--- src/rtl/linebuffer_pkg.sv ---
// Shared state encoding, counter-width helpers and window slot indexing for stream_linebuffer.
package linebuffer_pkg;

    typedef enum logic [1:0] {
        FILL  = 2'd0,
        RUN   = 2'd1,
        DRAIN = 2'd2
    } lb_state_e;

    function automatic int cnt_w(input int n);
        return (n > 1) ? $clog2(n) : 1;
    endfunction

    function automatic int win_idx(input int r, input int c, input int ch, input int k, input int nch);
        return (r * k + c) * nch + ch;
    endfunction

endpackage

--- src/rtl/line_delay.sv ---
// One image row of delay: DEPTH-deep shift register of pixels that advances only when en is high.
module line_delay #(
    parameter int DEPTH = 8,
    parameter int WIDTH = 8
) (
    input  logic             clock,
    input  logic             reset,
    input  logic             en,
    input  logic [WIDTH-1:0] din,
    output logic [WIDTH-1:0] dout
);

    logic [DEPTH-1:0][WIDTH-1:0] mem_q, mem_d;

    always_comb begin
        mem_d = mem_q;
        if (en) mem_d = {mem_q[DEPTH-2:0], din};
    end

    always_ff @(posedge clock or negedge reset) begin
        if (!reset) mem_q <= '0;
        else        mem_q <= mem_d;
    end

    assign dout = mem_q[DEPTH-1];

endmodule

--- src/rtl/stream_linebuffer.sv ---
// Streaming KxK window generator with stride decimation and valid/ready on both sides.
// Define LINEBUF_WEIGHT_LATCH_EN to add the weights/filter ports latched once per frame.
module stream_linebuffer
    import linebuffer_pkg::*;
#(
    parameter int KERNEL_SIZE = 3,
    parameter int IMG_WIDTH   = 8,
    parameter int IMG_HEIGHT  = 8,
    parameter int POINT_WIDTH = 8,
    parameter int CHANNELS    = 1,
    parameter int STRIDE      = 1
) (
    input  logic                                                  clock,
    input  logic                                                  reset,
    input  logic                                                  in_valid,
    output logic                                                  in_ready,
    input  logic [POINT_WIDTH*CHANNELS-1:0]                       in_data,
    output logic                                                  out_valid,
    input  logic                                                  out_ready,
    output logic [POINT_WIDTH*CHANNELS*KERNEL_SIZE*KERNEL_SIZE-1:0] window,
    output logic                                                  out_last
`ifdef LINEBUF_WEIGHT_LATCH_EN
    ,
    input  logic [POINT_WIDTH*CHANNELS*KERNEL_SIZE*KERNEL_SIZE-1:0] weights,
    output logic [POINT_WIDTH*CHANNELS*KERNEL_SIZE*KERNEL_SIZE-1:0] filter
`endif
);

    localparam int K    = KERNEL_SIZE;
    localparam int PXW  = POINT_WIDTH * CHANNELS;
    localparam int CW   = cnt_w(IMG_WIDTH);
    localparam int RW   = cnt_w(IMG_HEIGHT);
    localparam int SW   = cnt_w(STRIDE);
    localparam logic [CW-1:0] COL_LAST = CW'(IMG_WIDTH - 1);
    localparam logic [CW-1:0] COL_K1   = CW'(K - 1);
    localparam logic [RW-1:0] ROW_LAST = RW'(IMG_HEIGHT - 1);
    localparam logic [RW-1:0] ROW_K1   = RW'(K - 1);
    localparam logic [RW-1:0] ROW_K2   = RW'(K - 2);
    localparam logic [SW-1:0] PH_LAST  = SW'(STRIDE - 1);

    lb_state_e                       state_q, state_d;
    logic [CW-1:0]                   col_q, col_d;
    logic [RW-1:0]                   row_q, row_d;
    logic [SW-1:0]                   col_ph_q, col_ph_d, row_ph_q, row_ph_d;
    logic                            out_valid_q, out_valid_d, out_last_q, out_last_d;
    logic [K-1:0][K-1:0][PXW-1:0]    win_q, win_d;
    logic [K-2:0][PXW-1:0]           ld_din, tap;
    logic                            accept, last_col, last_row, emit;

    assign in_ready  = (state_q != DRAIN) && (!out_valid_q || out_ready);
    assign accept    = in_valid && in_ready;
    assign out_valid = out_valid_q;
    assign out_last  = out_last_q;
    assign last_col  = (col_q == COL_LAST);
    assign last_row  = (row_q == ROW_LAST);

    // tap[0] is the previous row, tap[K-2] the oldest row held
    for (genvar i = 0; i < K - 1; i++) begin : g_ld
        if (i == 0) begin : g_head
            assign ld_din[i] = in_data;
        end else begin : g_chain
            assign ld_din[i] = tap[i-1];
        end
        line_delay #(.DEPTH(IMG_WIDTH), .WIDTH(PXW)) u_ld (
            .clock (clock),
            .reset (reset),
            .en    (accept),
            .din   (ld_din[i]),
            .dout  (tap[i])
        );
    end

    for (genvar r = 0; r < K; r++) begin : g_row
        for (genvar c = 0; c < K; c++) begin : g_col
            assign window[(K*K*CHANNELS - CHANNELS - win_idx(r, c, 0, K, CHANNELS))*POINT_WIDTH +: PXW] = win_q[r][c];
        end
    end

    always_comb begin
        state_d     = state_q;
        col_d       = col_q;
        row_d       = row_q;
        col_ph_d    = col_ph_q;
        row_ph_d    = row_ph_q;
        win_d       = win_q;
        out_valid_d = out_valid_q;
        out_last_d  = out_last_q;
        emit        = 1'b0;
        if (out_ready) begin
            out_valid_d = 1'b0;
            out_last_d  = 1'b0;
        end
        if (accept) begin
            col_d    = last_col ? '0 : col_q + 1'b1;
            // phases count (pos-(K-1)) mod STRIDE once the window fits
            col_ph_d = (last_col || col_q < COL_K1 || col_ph_q == PH_LAST) ? '0 : col_ph_q + 1'b1;
            if (last_col) begin
                row_d    = last_row ? '0 : row_q + 1'b1;
                row_ph_d = (last_row || row_q < ROW_K1 || row_ph_q == PH_LAST) ? '0 : row_ph_q + 1'b1;
            end
            for (int r = 0; r < K; r++)
                for (int c = 0; c < K - 1; c++)
                    win_d[r][c] = win_q[r][c+1];
            for (int r = 0; r < K - 1; r++)
                win_d[r][K-1] = tap[K-2-r];
            win_d[K-1][K-1] = in_data;
            emit = (row_q >= ROW_K1) && (col_q >= COL_K1) && (row_ph_q == '0) && (col_ph_q == '0);
            if (emit) begin
                out_valid_d = 1'b1;
                out_last_d  = last_col && last_row;
            end
        end
        case (state_q)
            FILL:    if (accept && last_col && row_q == ROW_K2) state_d = RUN;
            RUN:     if (accept && last_col && last_row) state_d = DRAIN;
            DRAIN:   if (out_valid_q && out_ready && out_last_q) state_d = FILL;
            default: state_d = FILL;
        endcase
    end

    always_ff @(posedge clock or negedge reset) begin
        if (!reset) begin
            state_q     <= FILL;
            col_q       <= '0;
            row_q       <= '0;
            col_ph_q    <= '0;
            row_ph_q    <= '0;
            win_q       <= '0;
            out_valid_q <= 1'b0;
            out_last_q  <= 1'b0;
        end else begin
            state_q     <= state_d;
            col_q       <= col_d;
            row_q       <= row_d;
            col_ph_q    <= col_ph_d;
            row_ph_q    <= row_ph_d;
            win_q       <= win_d;
            out_valid_q <= out_valid_d;
            out_last_q  <= out_last_d;
        end
    end

`ifdef LINEBUF_WEIGHT_LATCH_EN
    logic [POINT_WIDTH*CHANNELS*K*K-1:0] filter_q, filter_d;

    // sampled on the frame's first pixel so a whole frame sees one coefficient set
    always_comb begin
        filter_d = filter_q;
        if (accept && row_q == '0 && col_q == '0) filter_d = weights;
    end

    always_ff @(posedge clock or negedge reset) begin
        if (!reset) filter_q <= '0;
        else        filter_q <= filter_d;
    end

    assign filter = filter_q;
`endif

endmodule

--- config.mk ---
export PLATFORM = asap7
export DESIGN_NAME = stream_linebuffer
export DESIGN_NICKNAME = d
export VERILOG_FILES = /design/src/rtl/linebuffer_pkg.sv /design/src/rtl/line_delay.sv /design/src/rtl/stream_linebuffer.sv
export SDC_FILE = /design/constraint.sdc
export NUM_CORES = 1
export LEC_CHECK = 0
export ABC_CLOCK_PERIOD_IN_PS = 310
export BUFFER_PORTS_ARGS = -buffer_cell BUFx3_ASAP7_75t_R
export CORE_ASPECT_RATIO = 0.75
export CORE_MARGIN = 2
export CORE_UTILIZATION = 55
export CORNER = TC
export DETAILED_ROUTE_END_ITERATION = 16
export GPL_ROUTABILITY_DRIVEN = 0
export PLACE_DENSITY = 0.78
export SLEW_MARGIN = 20
export SYNTH_ARGS = -nofsm -noshare
export SYNTH_HDL_FRONTEND = slang
export SYNTH_HIERARCHICAL = 1
export SYNTH_MINIMUM_KEEP_SIZE = 0
export SYNTH_SLANG_ARGS = --single-unit
--- constraint.sdc ---
# times in ps, capacitances in fF
create_clock -name clock -period 310 [get_ports clock]
set_input_delay 46.5 -clock clock [delete_from_list [all_inputs] [get_ports clock]]
set_output_delay 46.5 -clock clock [all_outputs]
set_load 10 [all_outputs]
==> run metrics, run 1 <==
status complete, no violations; hold depth 4; clock slew seen by the registers of the worst setup and hold paths 17 ps; Startpoint Class flop; CTS Buf Count 24; Area Overhead vs Synth 16.35%; post-synthesis simple-gate area fraction 14.09%; initial drt markers 198; DP Wirelength 1536 um; total gr overflow 0; critical path endpoint category flop; Area contributors post-synth DFFASRHQNx1, OA21x2, NAND2x1, INVx1, AO21x1; Cell Area, Synth 135.7 um2; endpoints failing setup 0; final hold vios 0; CTS tree built; site row count 49; Clock Sinks 210; cell internal pwr 0.002359 W; top cells by count, synth DFFASRHQNx1, INVx1, OA21x2; Combinational Power Share 42.9%; Clk pwr share 15.2%; Final period util 97.62%; Worst-Margin Slew 182.8 ps; WS Path Type reg2reg; r2r worst-path depth 6; Peak VDD IR 0.006020 V; Switching Fraction 39.06%; chip width 22.14 um; htree depth 1; Highest Signal Layer M5; Tmin final 302.6 ps; vias per cell 6.240; Slew HR 42.87%; max frequency 3304 MHz; number of global-route vias before repair 7,132; DRT Wirelength 2208 um; Die ar. 389.7 um2; switching power 0.001512 W; port bufs 86; Finished Core Util 66.18%; Clock Skew 6.229 ps; area share of the leading cell type in the synthesized netlist 58.65%; Routed M3 length 1019 um; nets 1,204; Antenna Violating Nets Remaining 0; worst-path maximum fanout 78; ant diodes 0; flops & latches, synth 210; drt wl/cell 1.697 um; largest net degree at the start of global routing 79; Seq/Total Area, Yosys 58.65%; setup TNS 0 ps; Seq pwr share 41.9%; YS warnings 34; arrival time worst endpoint 376 ps; cell with the most instances after synthesis DFFASRHQNx1; clock insertion delay at the later pin of the skew report 94 ps; R2R Setup Slk 7 ps; post-synthesis cell type count 28; Adder-Cell Fraction of Synth Area 0%; Die H 17.60 um; wl on M2 899 um; CTS root buf BUFx4; RSZ-0062 raised after global routing no; Hold WC Path Type in2reg; Total Routing Usage GR 6.750%; area leader, netlist DFFASRHQNx1; xor-xnor portion of the synthesized cell area 0.5908%; Final Power 0.003871 W; WL M4 220 um; Slew Limit Fails 0; placed cell areas 150.8 um2; Main synth FF type DFFASRHQNx1; Async S/R FF share, synth 100.0%; Post-Syn Area per Cell 0.1511 um2; first-pass GRT wire length 3524 um; Leak 105.4 nW; max_cap viols 0; Initial Util 56.88%; Syn Inst Count 898; WP data required 383 ps; core region area 238.6 um2; Max Buffers Root-to-Sink 3; largest family of logic cells by synthesized area compound AO/OA/AOI/OAI gates; via count 8,118; Power Density 24,510 nW/um2; num ports 87; DRC violations left 0; drt pass-1 iters 4; Compound-Gate Fraction of Synth Area 15.49%; share of layout cells above drive strength 1 29.84%; final instance area 157.9 um2
==> routing by layer <==
layer,vias up,track usage (%)
M5,0,1.319
M7,-,0
M6,0,0
M3,448,12.60
M4,83,1.470
M2,4531,17.81
M1,3056,-
==> cell usage in the layout (no fill, tap or decap) <==
cell type	instances
TIEHIx1	210
BUFx8	26
BUFx6f	9
AO21x1	41
OR2x2	3
XOR2x2	2
NAND2x1	160
OR4x1	2
OR5x1	1
BUFx24	1
XNOR2x2	3
OA21x2	162
BUFx10	1
AOI221x1	1
OA211x2	1
INVx2	1
AND2x2	26
AO221x2	1
DFFASRHQNx1	210
OR3x1	2
OAI21x1	1
INVx1	190
OAI22x1	1
AND3x1	6
INVx3	1
NOR2x1	18
BUFx4	3
INVx5	1
BUFx2	28
INVx4	1
AOI211x1	1
BUFx3	88
BUFx5	1
==> power by group through the flow <==
stage	Clock, W	Sequential, W	Combinational [W]
floorplan	0	0.00161	0.00141
global placement	0	0.00163	0.00164
detailed placement	0	0.00164	0.00166
CTS	0.000594	0.00162	0.00167
global route	0.000620	0.00164	0.00173
finish	0.000589	0.00162	0.00166
==> worst paths after layout <==
check | endpoint | from
max | g_ld[0].u_ld/mem_q[34] | state_q[1]
min | window[0] | in_data[0]
max reg2reg | g_ld[0].u_ld/mem_q[34] | state_q[1]
min reg2reg | window[40] | window[32]
max in group asynchronous | window[26] | reset
min in group asynchronous | g_ld[1].u_ld/mem_q[20] | reset
==> logic make-up after synthesis <==
family                 count (synthesis)
other                                  3
AND/OR/NAND/NOR                      218
flip-flops                           210
XOR/XNOR                               5
AO/OA/AOI/OAI                        209
buffers and inverters                253
==> state kept, by name, indices dropped and copies added, names as in the netlist <==
name             cells
window              72
g_ld.u_ld/dout      16
col_q                3
g_ld.u_ld/mem_q    112
out_valid            1
out_last             1
row_q                3
state_q              2
==> through the flow <==
step                hold WS [ps]  cells  setup WS (ps)
finish                     5.585   1301          7.372
global route              0.2665   1301          4.615
CTS                        2.330   1300          5.759
detailed placement         63.51   1242          25.82
global placement           63.96   1242          29.57
floorplan                  25.34   1105         0.3005
==> critical path, stage by stage (launching register included) <==
cell and delay, ps:
DFFASRHQNx1 74, INVx2 18, AO221x2 43, INVx4 20, BUFx24 36, NAND2x1 27, OA21x2 25
==> final cells by class <==
class                   instances  area (um2)
multi-input cells             432       40.97
clock inverters                 1      0.1021
well taps                      98       2.858
clock buffers                  36       5.365
tie cells                     210       9.185
fillers                      1198       80.70
inverters                     193       8.529
repair buffers                121       11.30
flip-flops and latches        210       79.61
==> timing repair <==
action | 4_1_cts | 5_1_grt
setup buffers | 0 | 1
hold buffers | 21 | 0
setup endpoints to repair | 0 | 18
hold endpoints to repair | 58 | 0
resized for setup | 0 | 1
(Power assumes the default switching activity.)
==> inputs of run 2 (changes only) <==
--- a/config.mk
+++ b/config.mk
@@ -5,6 +5,7 @@
 export SDC_FILE = /design/constraint.sdc
 export NUM_CORES = 1
 export LEC_CHECK = 0
+export ABC_AREA = 1
 export ABC_CLOCK_PERIOD_IN_PS = 310
 export BUFFER_PORTS_ARGS = -buffer_cell BUFx3_ASAP7_75t_R
 export CORE_ASPECT_RATIO = 0.75
==> run 2 against run 1 <==
Wire length grew 2.1%. Maximum frequency rose by 0.17%. Setup slack improved by 0.50 ps. Sequential cell count did not move. Final cell count is 11% higher. Clock power up 3.7%. Worst hold slack got worse by 2.9 ps. Clock skew grew 0.12 ps. Combinational power down 8%. Synthesized area rose by 7.5%. First-iteration DRC count is 29% higher. Largest cell class unchanged. Highest routed layer unchanged.
==> run metrics, run 2 <==
Post-Syn Area per Cell 0.1419 um2; DP Wirelength 1496 um; placed cell areas 160.9 um2; clock insertion delay at the later pin of the skew report 95 ps; area leader, netlist DFFASRHQNx1; Hold WC Path Type in2async; top cells by count, synth NAND2x1, DFFASRHQNx1, INVx1; Syn Inst Count 1,028; Total Routing Usage GR 6.582%; critical path endpoint category flop; Most common cell on crit path NAND2x1; post-synthesis cell type count 26; Final Power 0.003407 W; WS Path Type reg2reg; nets 1,336; Clock Sinks 210; final instance area 168.8 um2; CTS Buf Count 24; Slew HR 36.04%; Final period util 97.46%; vias per cell 5.813; largest net degree at the start of global routing 133; most common cell after layout, fill and taps aside NAND2x1; fillers 1,302; Leak 110.4 nW; YS warnings 34; flops & latches, synth 210; slowest stage delay, CP 63 ps; initial drt markers 255; max frequency 3310 MHz; CP max-delay cell DFFASRHQNx1; number of global-route vias before repair 7,647; Die ar. 412.9 um2; Reg with most FFs g_ld.u_ld/mem_q; share of layout cells above drive strength 1 16.01%; worst-path maximum fanout 61; endpoints failing setup 0; max FFs per register 112; Power Density 20,180 nW/um2; Antenna Violating Nets Remaining 0; Die H 18.11 um; chip width 22.81 um; Initial Util 56.55%; status complete, no violations; Area Overhead vs Synth 15.71%; Tmin final 302.1 ps; Async S/R FF share, synth 100.0%; ant diodes 0; core region area 258.0 um2; RSZ-0062 raised after global routing yes; Area contributors post-synth DFFASRHQNx1, NAND2x1, INVx1, AO21x1, NOR2x1; first-pass GRT wire length 3743 um; total gr overflow 0; R2R Setup Slk 8 ps; most frequent cells in the layout NAND2x1, DFFASRHQNx1, TIEHIx1; DRC violations left 0; final hold vios 0; WP data required 393 ps; Clock Skew 6.349 ps; WL M4 174 um; CTS root buf BUFx4; area share of the leading cell type in the synthesized netlist 54.56%; wl on M2 923 um; Seq/Total Area, Yosys 54.56%; crit path cell chain INVx1 -> NAND2x1 -> NAND3x2 -> INVx6 -> BUFx6f -> NAND2x1 -> OAI21x1; cell with the most instances after synthesis NAND2x1; via count 8,365; site row count 51; drt wl/cell 1.566 um; Routed M3 length 1070 um; Max Buffers Root-to-Sink 3; Main synth FF type DFFASRHQNx1; clock slew seen by the registers of the worst setup and hold paths 16 ps; number of cells on the critical path 7; Worst-Margin Slew 204.7 ps; Peak VDD IR 0.005819 V; Cell Area, Synth 145.9 um2; drt pass-1 iters 4; num ports 87; htree depth 1; port bufs 86; CP Buf/Inv Count 3; FF-to-FF End g_ld[0].u_ld/mem_q[0]; DRT Wirelength 2254 um; Slew Limit Fails 0; CTS tree built; r2r worst-path depth 7; max_cap viols 0; crit-path leading delay family simple AND/OR/NAND/NOR gates; Reg-to-Reg Start state_q[1]; Startpoint Class flop; arrival time worst endpoint 385 ps
-- run 2: cell types whose count changed in the layout (fill, tap and decap cells not counted), sizes merged, moves of 4 or more --
cell,previous run,this run
AND3,6,2
OA21,162,0
BUF,157,161
NOR2,18,51
INV,194,212
NAND2,160,361
OAI21,1,18
AO21,41,73
-- run 2: worst max path at each step --
stage                     from                endpoint  slack (ps)
global placement    state_q[1]                row_q[2]          25
CTS                 state_q[1]                in_ready           7
detailed placement  state_q[1]                row_q[2]          24
floorplan           state_q[1]    g_ld[0].u_ld/dout[0]          -2
global route        state_q[1]  g_ld[0].u_ld/mem_q[35]        -0.8
finish              state_q[1]   g_ld[0].u_ld/mem_q[0]           8
-- run 2: where the power goes --
part           switching [W]  internal, W  total (W)
Sequential          0.000138      0.00113    0.00127
Combinational        0.00105     0.000479    0.00153
Clock               0.000268     0.000343   0.000611
-- run 2: area by class of cell --
| type | instances | area, um2 | share of cell area, % |
|---|---|---|---|
| clock buffers | 39 | 5.745 | 3.402 |
| well taps | 102 | 2.974 | 1.762 |
| repair buffers | 122 | 11.75 | 6.960 |
| tie cells | 210 | 9.185 | 5.440 |
| multi-input cells | 544 | 50.13 | 29.69 |
| flip-flops and latches | 210 | 79.61 | 47.15 |
| inverters | 212 | 9.448 | 5.596 |
-- run 2: through the flow --
| step | setup WS [ps] | utilization [%] | TNS (ps) | hold WS (ps) | std cells |
|---|---|---|---|---|---|
| floorplan | -1.953 | - | -33.95 | 25.34 | 1235 |
| global placement | 25.21 | 62.37 | 0 | 56.09 | 1376 |
| detailed placement | 24.23 | 62.37 | 0 | 56.40 | 1376 |
| CTS | 7.337 | 65.19 | 0 | 0.5130 | 1436 |
| global route | -0.8274 | 65.43 | -1.519 | 0.1066 | 1439 |
| finish | 7.874 | 65.43 | 0 | 2.642 | 1439 |
-- run 2: routing by layer --
metal	vias to the layer above	share of wire (%)	global-route usage (%)
M1	3306	-	-
M5	0	3.8	1.578
M7	-	0	0
M3	381	47	12.46
M6	0	0	0
M2	4598	41	16.87
M4	80	7.7	1.377
-- run 2: worst min-delay path, cell delays in order --
cell and delay, ps:
BUFx2 13, BUFx5 18, BUFx2 19, BUFx6f 30
-- run 2: logic make-up (layout without fill, tap and decap cells) --
logic type | Yosys count | after routing | synth area share (%)
xor+xnor | 4 | 4 | 0.4496
simple gates | 445 | 445 | 27.72
compound gates | 95 | 95 | 6.185
flops | 210 | 210 | 54.56
other cells | 3 | 210 | 0.08993
buf+inv | 271 | 373 | 11.00
-- run 2: what timing repair did --
item,CTS,global route
endpoints found under the hold margin,184,1
gates resized for setup,0,1
setup endpoints to repair,0,4
setup buffers,0,1
hold buffers,21,1
